## src/rtl/tdm_pkg.sv

```systemverilog
`default_nettype none
// tdm_pkg: shared FSM state type and default sizing for the TDM demultiplexer.
// Rev 1.0
package tdm_pkg;

  typedef enum logic [0:0] {
    HUNT = 1'b0,
    LOCK = 1'b1
  } state_t;

  localparam int NCH_DEF    = 4;
  localparam int W_DEF      = 2;
  localparam int MISS_LIMIT = 2;

endpackage
`default_nettype wire

```

## src/rtl/tdm_slot_ctr.sv

```systemverilog
`default_nettype none
// tdm_slot_ctr: frame slot counter with explicit wrap at NCH-1, load-to-1 and clear.
// Rev 1.0
module tdm_slot_ctr #(
  parameter int NCH = 4,
  parameter int SW  = $clog2(NCH)
) (
  input  logic          clk,
  input  logic          rst_n,
  input  logic          inc,
  input  logic          load1,
  input  logic          clr,
  output logic [SW-1:0] slot
);

  logic [SW-1:0] r_slot;

  // Wrap is compared against NCH-1 so non-power-of-2 frame sizes work.
  always_ff @(posedge clk) begin
    if (!rst_n || clr) begin
      r_slot <= '0;
    end else if (load1) begin
      r_slot <= SW'(1);
    end else if (inc) begin
      r_slot <= (r_slot == SW'(NCH - 1)) ? '0 : r_slot + 1'b1;
    end
  end

  assign slot = r_slot;

endmodule
`default_nettype wire

```

## src/rtl/tdm_demux.sv

```systemverilog
`default_nettype none
// tdm_demux: serial TDM stream to NCH parallel lanes, with HUNT/LOCK frame alignment.
// Rev 1.0
module tdm_demux
  import tdm_pkg::*;
#(
  parameter int NCH = NCH_DEF,
  parameter int W   = W_DEF
) (
  input  logic             clk,
  input  logic             rst_n,
  input  logic             in_valid,
  input  logic [W-1:0]     in_data,
  input  logic             in_sync,
  output logic [NCH*W-1:0] out_data,
  output logic [NCH-1:0]   out_valid,
  output logic             frame_done,
  output logic             locked,
  output logic             sync_err
);

  localparam int SW = $clog2(NCH);
  localparam int MW = $clog2(MISS_LIMIT + 1);

  state_t          r_state;
  state_t          w_state_nxt;
  logic [MW-1:0]   r_miss;
  logic [MW-1:0]   w_miss_nxt;
  logic [MW-1:0]   w_miss_inc;
  logic [SW-1:0]   w_slot;
  logic [SW-1:0]   w_lane;
  logic            w_wr;
  logic            w_lane0;
  logic            w_err;
  logic            w_inc;
  logic            w_load1;
  logic            w_clr;
  logic [W-1:0]    r_lane [NCH];
  logic [NCH-1:0]  r_out_valid;
  logic            r_frame_done;
  logic            r_sync_err;

  tdm_slot_ctr #(
    .NCH (NCH),
    .SW  (SW)
  ) u_slot_ctr (
    .clk   (clk),
    .rst_n (rst_n),
    .inc   (w_inc),
    .load1 (w_load1),
    .clr   (w_clr),
    .slot  (w_slot)
  );

  always_ff @(posedge clk) begin
    if (!rst_n) begin
      r_state <= HUNT;
      r_miss  <= '0;
    end else begin
      r_state <= w_state_nxt;
      r_miss  <= w_miss_nxt;
    end
  end

  assign w_miss_inc = r_miss + 1'b1;

  always_comb begin
    w_state_nxt = r_state;
    w_miss_nxt  = r_miss;
    w_wr        = 1'b0;
    w_lane0     = 1'b0;
    w_err       = 1'b0;
    w_inc       = 1'b0;
    w_load1     = 1'b0;
    w_clr       = 1'b0;
    case (r_state)
      HUNT: begin
        if (in_valid && in_sync) begin
          w_state_nxt = LOCK;
          w_wr        = 1'b1;
          w_lane0     = 1'b1;
          w_load1     = 1'b1;
          w_miss_nxt  = '0;
        end
      end
      LOCK: begin
        if (in_valid) begin
          w_wr = 1'b1;
          if (in_sync && (w_slot != '0)) begin
            // Early sync: realign so this sample starts a new frame.
            w_err      = 1'b1;
            w_lane0    = 1'b1;
            w_load1    = 1'b1;
            w_miss_nxt = '0;
          end else if (in_sync) begin
            w_inc      = 1'b1;
            w_miss_nxt = '0;
          end else if (w_slot == '0) begin
            w_err = 1'b1;
            if (w_miss_inc >= MW'(MISS_LIMIT)) begin
              w_state_nxt = HUNT;
              w_clr       = 1'b1;
              w_miss_nxt  = '0;
            end else begin
              w_inc      = 1'b1;
              w_miss_nxt = w_miss_inc;
            end
          end else begin
            w_inc = 1'b1;
          end
        end
      end
      default: begin
        w_state_nxt = HUNT;
      end
    endcase
  end

  assign w_lane = w_lane0 ? '0 : w_slot;

  always_ff @(posedge clk) begin
    if (!rst_n) begin
      for (int k = 0; k < NCH; k++) begin
        r_lane[k] <= '0;
      end
      r_out_valid  <= '0;
      r_frame_done <= 1'b0;
      r_sync_err   <= 1'b0;
    end else begin
      if (w_wr) begin
        r_lane[w_lane] <= in_data;
      end
      r_out_valid  <= w_wr ? (NCH'(1) << w_lane) : '0;
      r_frame_done <= w_wr && (w_lane == SW'(NCH - 1));
      r_sync_err   <= w_err;
    end
  end

  for (genvar k = 0; k < NCH; k++) begin : g_pack
    assign out_data[k*W +: W] = r_lane[k];
  end

  assign out_valid  = r_out_valid;
  assign frame_done = r_frame_done;
  assign sync_err   = r_sync_err;
  assign locked     = (r_state == LOCK);

endmodule
`default_nettype wire

```

## config.mk

```make
export PLATFORM = ihp-sg13g2
export DESIGN_NAME = tdm_demux
export DESIGN_NICKNAME = d
export VERILOG_FILES = /design/src/rtl/tdm_pkg.sv /design/src/rtl/tdm_slot_ctr.sv /design/src/rtl/tdm_demux.sv
export SDC_FILE = /design/constraint.sdc
export NUM_CORES = 1
export LEC_CHECK = 0
export ABC_AREA = 1
export BUFFER_PORTS_ARGS = -buffer_cell sg13g2_buf_2
export CORE_AREA = 24 24 87 90
export DETAILED_ROUTE_END_ITERATION = 10
export DIE_AREA = 0 0 111 114
export HOLD_SLACK_MARGIN = 0.12
export PLACE_DENSITY_LB_ADDON = 0.1
export SLEW_MARGIN = 20
export SYNTH_ARGS = -nofsm -noshare
export SYNTH_HDL_FRONTEND = slang
export SYNTH_SLANG_ARGS = --single-unit
```

## constraint.sdc

```tcl
create_clock -name clk -period 1 [get_ports clk]
set_input_delay 0.2 -clock clk [delete_from_list [all_inputs] [get_ports clk]]
set_output_delay 0.2 -clock clk [all_outputs]
set_load 0.05 [all_outputs]
```

Word level (Yosys, flattened, before mapping)
Memories as Yosys holds them, arrays and structs flattened.
Cells that the tools add are included.
W data, S select, Z words.
{ "word_totals": {"ff_bits": 11, "in_bits": 6, "mem_count": 1, "out_inout_bits": 15, "wordCells": 73, "ramBits": 8} }
{ "classes": {"magnitude_cmp": 1, "shift": 1, "n_addsub": 2, "reduce_logical": 13, "bitwise_logic": 1, "n_eq_ne": 5, "muxes": 42} }
{ "mem_list": {"columns": ["memory", "depth", "width", "read_ports", "rd_ports_with_merged_regs", "write_ports", "line_no", "source"], "rows": [
  ["r_lane", 4, 2, 4, 0, 4, "tdm_demux.sv:38", "logic [W-1:0] r_lane [NCH];"]
]} }
{ "op_table": {"columns": ["operator", "n"], "rows": [
  ["$mux W1", 28],
  ["$mux W2", 10],
  ["$pmux W1 S2", 3],
  ["$reduce_and A3 Y1", 2],
  ["$add A2 B1 Y2 const B", 2],
  ["$eq A2 B2 Y1 const B", 2],
  ["$ne A2 B2 Y1 const B", 2],
  ["$ne A4 B2 Y1 const B", 1],
  ["$pmux W2 S2", 1],
  ["$reduce_bool A2 Y1", 2],
  ["$reduce_or A2 Y1", 2],
  ["$shl A1 B2 Y4 const A", 1],
  ["$logic_and A1 B1 Y1", 3],
  ["$ge A2 B2 Y1 const B", 1],
  ["$logic_not A2 Y1", 1],
  ["$reduce_and A2 Y1", 1],
  ["$logic_not A1 Y1", 1],
  ["$logic_or A1 B1 Y1", 1],
  ["$not A1 Y1", 1]
]} }

Logic depth before layout (Yosys ltp)
Gate-level depths: netlist (run 1).
{ "depth": {"word_depth": 10, "depth_mapped": 8, "mapped_depth_nobuf": 8} }

By module
A second synthesis (run 1) with hierarchy kept.
{ "hier_totals": {"hier_cells": 97, "hier_area_um2": 1558.5} }
{ "modules_own_cells": {"columns": ["mod", "instances", "cells_per_inst", "area_each_um2", "seq_area_each_um2"], "rows": [
  ["tdm_demux", 1, 84, 1351.7, 783.8],
  ["tdm_slot_ctr", 1, 13, 206.8, 98.0]
]} }

Worst setup path after synthesis (run 1)
No wires, ideal clock.
{ "synth_timing": {"path_type": "register to register", "from": "reg r_state, in the netlist locked", "to": "mem r_lane[3][0] in the netlist's numbering", "path_stages_with_launch": 7, "setup_slack_ps": 34, "setup_ps": 128, "path_buffers": 0, "t_required_ps": 872, "synth_period_minus_slack_ps": 966, "arrival_ps": 838, "path_cell_list": "dfrbpq_1 nand2_2 inv_1 nand4_1 nand2_1 nand2_1 o21ai_1"} }
{ "synth_lines": {"columns": ["element", "line_no", "source"], "rows": [
  ["from (decl)", "tdm_demux.sv:25", "state_t r_state;"],
  ["from (signal assigned)", "tdm_demux.sv:60", "r_state <= w_state_nxt;"],
  ["to (decl)", "tdm_demux.sv:38", null]
]} }

Final worst setup path (run 1)
{ "layout_timing": {"from": "reg u_slot_ctr.r_slot[0], in the netlist u_slot_ctr.slot[0]", "to": "reg u_slot_ctr.r_slot[1], in the netlist u_slot_ctr.slot[1]"} }
{ "layout_between": {"elab_chain_len": 8, "elab_cells_between_ends": 21, "classes_between": "add/sub (1); eq/ne (1); mux (14); reduce/logical (5)"} }
{ "layout_lines": {"columns": ["element", "line_no", "source"], "rows": [
  ["from (decl)", "tdm_slot_ctr.sv:16", "logic [SW-1:0] r_slot;"],
  ["from (signal assigned)", "tdm_slot_ctr.sv:25", "r_slot <= (r_slot == SW'(NCH - 1)) ? '0 : r_slot + 1'b1;"],
  ["$logic_not A2 Y1", "tdm_demux.sv:98", "end else if (w_slot == '0) begin"],
  ["$mux W1", "tdm_demux.sv:98", null],
  ["$mux W1", "tdm_demux.sv:95", "end else if (in_sync) begin"],
  ["$mux W1", "tdm_demux.sv:89", "if (in_sync && (w_slot != '0)) begin"],
  ["$mux W1", "tdm_demux.sv:87", "if (in_valid) begin"],
  ["$mux W1", "tdm_demux.sv:76", "case (r_state)"],
  ["$logic_or A1 B1 Y1", "tdm_slot_ctr.sv:20", "if (!rst_n || clr) begin"],
  ["$reduce_or A2 Y1 (no line)", null, null]
]} }
Parallel ways exist; a longest one is shown, timed or not.
A chain may end at the register's enable or synchronous reset.

==> impl_results.md, run 1 <==
- Drt first pass iters: 4
- Per-cell routed wire length: about 18 µm
- Top cells by area, synth: dfrbpq_1 57%, nand2_1 9.9%, nand3_1 8.2%
- CTS Buffer Depth: 2
- Die Height: 114 µm
- R2r setup slk: ~0.11 ns
- Number of register bits inferred by synthesis: 18
- Die Footprint: about 13000 µm²
- Critical-path maximum fanout: 5
- P_leak: about 120 nW
- Final Instance Area: 1910 µm²
- Req. time, crit path: 1.08 ns
- FF+latch area: 884 µm²
- CTS Buf Count: 5
- Register area share after synthesis: between 50 and 60%
- Final Util: 50.1%
- # diodes: 0
- Post-CTS sizing: 0
- Metal3 usage: 4.92%
- Hold depth: 3
- Setup violations, final: 0
- Highest clock rate: 1120 MHz
- H-tree levels: 2
- Post-synth top cells: 21 x nand2_1, 18 x dfrbpq_1, 14 x nand3_1, 13 x nor2_1, 11 x inv_1
- Share of the synthesized area in the top cell type: 57.1%
- Row count: 16
- Vias per cell: between 4 and 5
- RSZ-0062 raised after global routing: no
- DR iter-0 viols: 37
- Placed Area: 1850 µm²
- Hold Crit Endpoint: r_lane[1][0]
- Synth Flop Type: dfrbpq_1
- Multi-input gate area: 557 µm²
- Slew of the pin with the lowest slew margin: 0.152 ns
- Worst-skew pair later-pin latency: 0.19 ns
- IO Pins: 21
- Pins over their fanout limit: 0
- CTS tree: done
- Slew Limit Fails: 0
- Final Critical Period: 0.890 ns
- Post-DRT Antenna Nets: 0
- Number of global-route vias before repair: 721
- Clock skew: 0.00803 ns
- Ys Warns: 1
- Yosys cell types: 19
- Clock root cell: buf_2
- Crit path largest cell delay: approximately 0.24 ns
- Ordered cell list for the critical path: nor2_2, nor2_1, nor2_1, nand2_1, nand2b_1, nand2_1, nor2_1
- R2R cell count: 7
- First-pass GRT wire length: between 4000 and 5000 µm
- Postcts setup bufs: 0
- Initial Util: 40.6%
- Worst VDD drop: 7.18 mV
- Critical-path top delay cell: dfrbpq_1
- Hold Fails Final Rpt: 0
- Hold buffers post-CTS: 0
- Tap Cells: 0
- Metal4 usage: 0%
- Startpoint Class: flip-flop
- CP Class: flip-flop to flip-flop
- Gr ovfl total: 0
- DRC viols: 0
- Global-route usage over all layers: under 10%
- Clock sinks: 18
- Crit end category: flip-flop
- Initial antenna violation count: 0
- Max-slew headroom: between 90% and 100%
- Post-synthesis cell area: 1540 µm²
- Routed WL: 2630 µm
- Most area-hungry cell type in the Yosys netlist: dfrbpq_1
- Core footprint: 3800 µm²
- # fillers: 233
- Area growth from synthesis to layout: 23.4%
- Metal2 usage in global routing: just over 8%
- Most common cell on crit path: nor2_1
- Crit path DAT: about 0.97 ns
- FF-to-FF End: u_slot_ctr.slot[1]
- Worst R2R Start: u_slot_ctr.slot[0]
- Largest net degree at the start of global routing: 9
- Worst-path clk slew: roughly 0.06 ns
- Avg Cell Area, Syn: 15.6 µm²
- Busiest layer in global routing: Metal2
- Setup_tns: 0 ns
- Vias post-DR: ~700
- IO Port Bufs: 20
- Hold wc startpoint: in_data[0]
- Max_cap viols: 0
- Pwr dens: 740 nW/µm²
- # nets final: roughly 150
- Routability congestion estimate: 0.503
- HP Class: input pin to flip-flop
- Run status: finished, final reports clean
- Synthesized instance count: 99
- Ratio of cells with drive above 1 in the final layout: 22.1%
- Final period util: 89.0%
- Die Wd: 111 µm
- DP HPWL: roughly 2200 µm
- Count leader, synth: nand2_1
placed cells by master (no fill, tap or decap):
cell type   n
inv_2       2
dfrbpq_1   17
xnor2_1     1
and2_1      1
inv_1      13
nor3_1      3
nor2_1     13
buf_1       3
a22oi_1     1
tiehi      18
nand2b_1    2
nand2_1    21
nor2_2      1
buf_2      25
nand3_1    14
a21oi_1     1
nand2_2     3
dfrbpq_2    1
a21o_1      1
nand4_1     1
o21ai_1     3
critical path, delay by kind of cell, from the launching register on:
| family | cells | cell delay (ns) |
|---|---|---|
| flip-flops | 1 | 0.24 |
| AND/OR/NAND/NOR | 7 | 0.53 |
area by class of cell:
| class | instances | area share [%] |
|---|---|---|
| clock buffer | 5 | 2.38 |
| clock inverter | 2 | 0.571 |
| inverter | 13 | 3.90 |
| multi-input combinational | 66 | 29.2 |
| sequential | 18 | 46.4 |
| tie | 18 | 6.86 |
| timing repair buffer | 23 | 10.7 |
power by group:
part,switching [W],internal (W)
sequential,0.0000135,0.00100
combinational,0.0000912,0.0000394
clock,0.000156,0.000105
total,0.000261,0.00115
worst max path at each step:
stage                                  start                 end  cells past startpoint
final                     u_slot_ctr.slot[0]  u_slot_ctr.slot[1]                      7
after global routing      u_slot_ctr.slot[0]  u_slot_ctr.slot[0]                      6
after CTS                             locked        r_lane[0][1]                      6
after detailed placement            in_valid        r_lane[0][1]                      9
after global placement              in_valid        r_lane[0][0]                      9
after floorplan                       locked        r_lane[3][0]                      6
per-stage QoR:
stage	worst slack (ns)	hold slack [ns]	cells	total power [W]
global placement	0.0618	0.288	138	0.00116
finish	0.110	0.195	145	0.00141
global route	0.0121	0.185	145	0.00147
detailed placement	0.0370	0.289	138	0.00116
CTS	0.112	0.191	145	0.00142
floorplan	0.0337	0.303	116	0.00112
layer usage:
layer   up-vias  part of all wire [%]  routed length (µm)
Metal1      401                     -                   -
Metal2      291                    55                1440
Metal3        6                    44                1170
Metal4        0                  0.99                  26
Metal5        -                     0                   0
logic make-up (layout without fill, tap and decap cells):
kind of cell / after synthesis / in the layout / share of synthesized area, %
flops: 18 / 18 / 57.1
buf+inv: 14 / 43 / 6.35
compound gates: 6 / 6 / 3.88
other cells: 1 / 18 / 0.470
xor+xnor: 1 / 1 / 0.940
simple gates: 59 / 59 / 31.3
flip-flops by register name (all words and copies together) (netlist names):
signal / flops
u_slot_ctr.slot: 2
frame_done: 1
out_valid: 4
r_miss: 1
r_lane: 8
locked: 1
sync_err: 1
Note: power is estimated with default switching activity, not from simulation.
==> run 2, diff against run 1 <==
- CAP_MARGIN: default -> 40
- MAX_ROUTING_LAYER: default -> Metal4
- SLEW_MARGIN: 20 -> 10
==> impl_results.md, run 2 (synthesis results as in run 1) <==
- Area growth from synthesis to layout: 23.4% (unchanged)
- Slew Limit Fails: 0 (unchanged)
- Crit path largest cell delay: 0.24 ns (about the same)
- Most common cell after layout, fill and taps aside: buf_2
- Largest register FFs: 8 (unchanged)
- Worst-path clk slew: 0.06 ns (about the same)
- Final Util: 50.1% (unchanged)
- Commonest non-fill, non-tap cells in the layout: 25 x buf_2, 21 x nand2_1, 18 x tiehi, 17 x dfrbpq_1, 14 x nand3_1
- Hold Fails Final Rpt: 0 (unchanged)
- HP Class: input pin to flip-flop
- Post-DRT Antenna Nets: 0 (unchanged)
- IO Port Bufs: 20 (unchanged)
- Setup_tns: 0 ns (unchanged)
- Pwr dens: 740 nW/µm² (about the same)
- Routability congestion estimate: 0.621 (+23%)
- Gr ovfl total: 0 (unchanged)
- Die Wd: 111 µm (unchanged)
- Pre-CTS WS: 0.0370 ns (unchanged)
- Final Critical Period: 0.897 ns (+0.00674 ns)
- CP Class: flip-flop to flip-flop
- Metal4 wire len: 31 µm (+19%)
- CTS tree: done
- DP HPWL: 2170 µm (unchanged)
- Cell count after placement: 138 (unchanged)
- CTS Buffer Depth: 2 (unchanged)
- Die Footprint: 12700 µm² (unchanged)
- Most common cell on crit path: nor2_1
- First-pass GRT wire length: 4150 µm (+0.17%)
- Row count: 16 (unchanged)
- Vias post-DR: 695 (-0.43%)
- Vias per cell: 4.79 (-0.43%)
- IO Pins: 21 (unchanged)
- Tap Cells: 0 (unchanged)
- # fillers: 233 (unchanged)
- CTS Buf Count: 5 (unchanged)
- Global-route usage over all layers: 4.40% (+1.3 points)
- Highest clock rate: 1120 MHz (-0.75%)
- Setup violations, final: 0 (unchanged)
- Initial Util: 40.6% (unchanged)
- Clock root cell: buf_2
- Critical-path top delay cell: dfrbpq_1
- H-tree levels: 2 (unchanged)
- Min Hold Slack: 0.195 ns (-0.00000300 ns)
- Max_cap viols: 0 (unchanged)
- DR iter-0 viols: 43 (+16%)
- Top reg by flops: r_lane
- Largest net degree at the start of global routing: 9 (unchanged)
- Req. time, crit path: 1.08 ns (about the same)
- CP bufs+invs: 0 (unchanged)
- Ratio of cells with drive above 1 in the final layout: 22.1% (unchanged)
- Crit path DAT: 0.97 ns (about the same)
- P_leak: 125 nW (unchanged)
- Slew of the pin with the lowest slew margin: 0.152 ns (+0.000196 ns)
- # diodes: 0 (unchanged)
- Setup WS post-layout: 0.103 ns (-0.00674 ns)
- Startpoint Class: flip-flop
- # nets final: 151 (unchanged)
- Pins over their fanout limit: 0 (unchanged)
- Worst VDD drop: 7.18 mV (about the same)
- Crit end category: flip-flop
- Final period util: 89.7% (+0.67 points)
- RSZ-0062 raised after global routing: no
- Clock skew: 0.00804 ns (+0.0000145 ns)
- Ordered cell list for the critical path: nor2_2, nor2_1, nor2_1, nand2_1, nand2b_1, nand2_1, nor2_1
- Max-slew headroom: 93.9% (about the same)
- WL Metal3: 1160 µm (-0.94%)
- Clock sinks: 18 (unchanged)
- Run status: finished, final reports clean
- Finished Layout Cells: 145 (unchanged)
- Metal2 WL: 1440 µm (+0.14%)
- Crit-path leading delay family: simple AND/OR/NAND/NOR gates
- Critical-path maximum fanout: 5 (unchanged)
- Die Height: 114 µm (unchanged)
- DRC viols: 0 (unchanged)
- Per-cell routed wire length: 18.1 µm (about the same)
- Number of global-route vias before repair: 723 (+0.28%)
- FF+latch area: 884 µm² (unchanged)
- Drt first pass iters: 4 (unchanged)
- Core footprint: 3800 µm² (unchanged)
- Worst-skew pair later-pin latency: 0.19 ns (about the same)
- Initial antenna violation count: 0 (unchanged)
- Routed WL: 2630 µm (about the same)
- Multi-input gate area: 557 µm² (unchanged)
==> run 2: cell counts in the layout (fill, tap and decap cells not counted) <==
No cell type changed its count.
==> run 2: final timing paths <==
| check | from | end | slack (ns) | depth (start not counted) |
|---|---|---|---|---|
| max | u_slot_ctr.slot[0] | u_slot_ctr.slot[1] | 0.10 | 7 |
| min | in_data[0] | r_lane[1][0] | 0.19 | 3 |
| max reg2reg | u_slot_ctr.slot[0] | u_slot_ctr.slot[1] | 0.10 | 7 |
| min reg2reg | r_lane[2][1] | r_lane[2][1] | 0.30 | 2 |
==> run 2: metal layers <==
metal / global-route usage, % / up-vias / share of wire (%)
Metal3: 4.92 / 8 / 44
Metal5: - / - / 0
Metal2: 8.10 / 286 / 55
Metal1: - / 401 / -
Metal4: 0 / 0 / 1.2
==> run 2: repair_timing <==
item / 4_1_cts / 5_1_grt
gates resized for setup: 0 / 1
setup buffers: 0 / 0
setup endpoints to repair: 0 / 3
hold buffers: 0 / 0
==> run 2: cell type report <==
class | count | share of cell area [%]
Sequential cell | 18 | 46.4
Multi-Input combinational cell | 66 | 29.2
Timing Repair Buffer | 23 | 10.7
Tie cell | 18 | 6.86
Inverter | 13 | 3.90
Clock buffer | 5 | 2.38
Clock inverter | 2 | 0.571
==> run 2: worst register-to-register path, stage by stage (launching register included) <==
cell	delay, ns
dfrbpq_1	0.24
nor2_2	0.12
nor2_1	0.07
nor2_1	0.09
nand2_1	0.10
nand2b_1	0.06
nand2_1	0.05
nor2_1	0.05
==> run 2: power breakdown <==
part / switching, W / total (W) / internal, W
Clock: 0.000156 / 0.000262 / 0.000105
Sequential: 0.0000135 / 0.00102 / 0.00100
Combinational: 0.0000912 / 0.000131 / 0.0000394
==> run 2: stage by stage <==
step | power [W] | instance area [µm²]
finish | 0.00141 | 1910
global route | 0.00147 | 1910
detailed placement | 0.00116 | 1850
CTS | 0.00142 | 1900
floorplan | 0.00112 | 1670
global placement | 0.00116 | 1850
==> run 3, diff against run 2 <==
- GPL_TIMING_DRIVEN: default -> 1
- PLACE_DENSITY_LB_ADDON: 0.1 -> 0.3
- SKIP_CTS_REPAIR_TIMING: default -> 1
==> impl_results.md, run 3 (synthesis results as in run 1) <==
- Run status: finished, final reports clean
- Hold Crit Endpoint: r_lane[1][1]
- H-tree levels: 2 (unchanged)
- Crit end category: flip-flop
- Final Instance Area: 1910 µm² (about the same)
- Number of global-route vias before repair: 719 (-0.55%)
- Pwr dens: 741 nW/µm² (+0.11%)
- Critical-path maximum fanout: 5 (unchanged)
- Metal2 WL: 1610 µm (+12%)
- DR iter-0 viols: 71 (+65%)
- Final period util: 89.6% (about the same)
- CP Class: flip-flop to flip-flop
- P_leak: 123 nW (-1.5%)
- First-pass GRT wire length: 4280 µm (+2.9%)
- Hold depth: 3 (unchanged)
- Slew Limit Fails: 0 (unchanged)
- Worst-skew pair later-pin latency: 0.20 ns (about the same)
- Setup violations, final: 0 (unchanged)
- Max_cap viols: 0 (unchanged)
- # diodes: 0 (unchanged)
- HP Class: input pin to flip-flop
- DP HPWL: 2190 µm (+0.91%)
- Final Critical Period: 0.896 ns (-0.000326 ns)
- Most common cell on crit path: nor2_1
- Clock sinks: 18 (unchanged)
- IO Port Bufs: 20 (unchanged)
- Slew of the pin with the lowest slew margin: 0.151 ns (-0.000904 ns)
- Drt first pass iters: 4 (unchanged)
- Per-cell routed wire length: 18.3 µm (+0.95%)
- Routed WL: 2660 µm (+0.95%)
- Hold Fails Final Rpt: 0 (unchanged)
- CTS Buffer Depth: 2 (unchanged)
- Worst-path clk slew: 0.07 ns (about the same)
- CTS tree: done
- Area growth from synthesis to layout: 23.5% (about the same)
- Vias per cell: 4.72 (-1.6%)
- Most common cell after layout, fill and taps aside: buf_2
- Crit path DAT: 0.98 ns (about the same)
- Ordered cell list for the critical path: nor2_2, nor2_1, nor2_1, nand2_1, nand2b_1, nand2_1, nor2_1
- Critical-path top delay cell: dfrbpq_1
- Initial Util: 40.6% (unchanged)
- Post-DRT Antenna Nets: 0 (unchanged)
- Global-route usage over all layers: 4.53% (+0.13 points)
- Setup_tns: 0 ns (unchanged)
- Clock skew: 0.0160 ns (+0.00800 ns)
- Tap Cells: 0 (unchanged)
- Pins over their fanout limit: 0 (unchanged)
- Gr ovfl total: 0 (unchanged)
- # fillers: 246 (+5.6%)
- Placed Area: 1850 µm² (unchanged)
- Largest net degree at the start of global routing: 9 (unchanged)
- RSZ-0062 raised after global routing: no
- Die Footprint: 12700 µm² (unchanged)
- Max-slew headroom: 94.0% (about the same)
- IO Pins: 21 (unchanged)
- Top reg by flops: r_lane
- Vias post-DR: 684 (-1.6%)
- Metal4 wire len: 19 µm (-39%)
- Die Height: 114 µm (unchanged)
- FF-to-FF End: u_slot_ctr.slot[1]
- CTS Buf Count: 5 (unchanged)
- Worst R2R Start: u_slot_ctr.slot[0]
- Routability congestion estimate: 0.619 (-0.29%)
- Row count: 16 (unchanged)
- Core footprint: 3800 µm² (unchanged)
- Crit path largest cell delay: 0.23 ns (about the same)
- Largest register FFs: 8 (unchanged)
- R2r setup slk: 0.10 ns (about the same)
- Ratio of cells with drive above 1 in the final layout: 22.8% (+0.69 points)
- # nets final: 151 (unchanged)
- Commonest non-fill, non-tap cells in the layout: 25 x buf_2, 21 x nand2_1, 18 x tiehi, 16 x dfrbpq_1, 14 x nand3_1
- Initial antenna violation count: 0 (unchanged)
- DRC viols: 0 (unchanged)
- Worst VDD drop: 3.34 mV (-53%)
- Startpoint Class: flip-flop
- R2R cell count: 7 (unchanged)
- Req. time, crit path: 1.09 ns (about the same)
- Hold wc startpoint: in_data[1]
- Highest clock rate: 1120 MHz (about the same)
- Die Wd: 111 µm (unchanged)
- Clock root cell: buf_2
- WL Metal3: 1020 µm (-11%)
## run 3: worst max-delay path by stage
stage                       start                 end  slack [ns]
2_1_floorplan              locked        r_lane[3][0]        0.03
3_3_place_gp             in_valid        r_lane[0][0]        0.07
3_5_place_dp             in_valid        r_lane[0][0]        0.04
4_1_cts                    locked        r_lane[0][0]        0.09
5_1_grt        u_slot_ctr.slot[0]  u_slot_ctr.slot[1]        0.02
6_report       u_slot_ctr.slot[0]  u_slot_ctr.slot[1]        0.10
## run 3: final cells by class
type                       count  area [µm²]  share of cell area, %
timing repair buffer          23         203                   10.7
clock inverter                 2        10.9                  0.571
inverter                      13        74.4                   3.90
multi-input combinational     66         557                   29.2
clock buffer                   5        45.4                   2.38
tie                           18         131                   6.85
sequential                    18         885                   46.4
## run 3: power by group
part           switching (W)  internal [W]
Combinational      0.0000907     0.0000394
Clock               0.000160      0.000105
Sequential         0.0000133       0.00100
## run 3: metal layers
layer	GRT usage (%)	part of all wire (%)
Metal2	9.02	61
Metal3	4.55	39
Metal5	-	0
Metal4	0	0.72
## run 3: worst max-delay path, delay by kind of cell (launching register included)
family,cells,cell delay [ns]
DFF,1,0.23
and+or+nand+nor,7,0.56
## run 3: per-stage QoR
step                      hold WS (ns)  setup WS (ns)  total power [W]  instances  utilization (%)
after floorplan                  0.303         0.0337          0.00112        116                -
after global placement           0.288         0.0706          0.00116        138             48.6
after detailed placement         0.292         0.0440          0.00116        138             48.6
after CTS                        0.170         0.0926          0.00143        145             50.0
after global routing             0.160         0.0166          0.00147        145             50.1
final                            0.181          0.104          0.00141        145             50.1
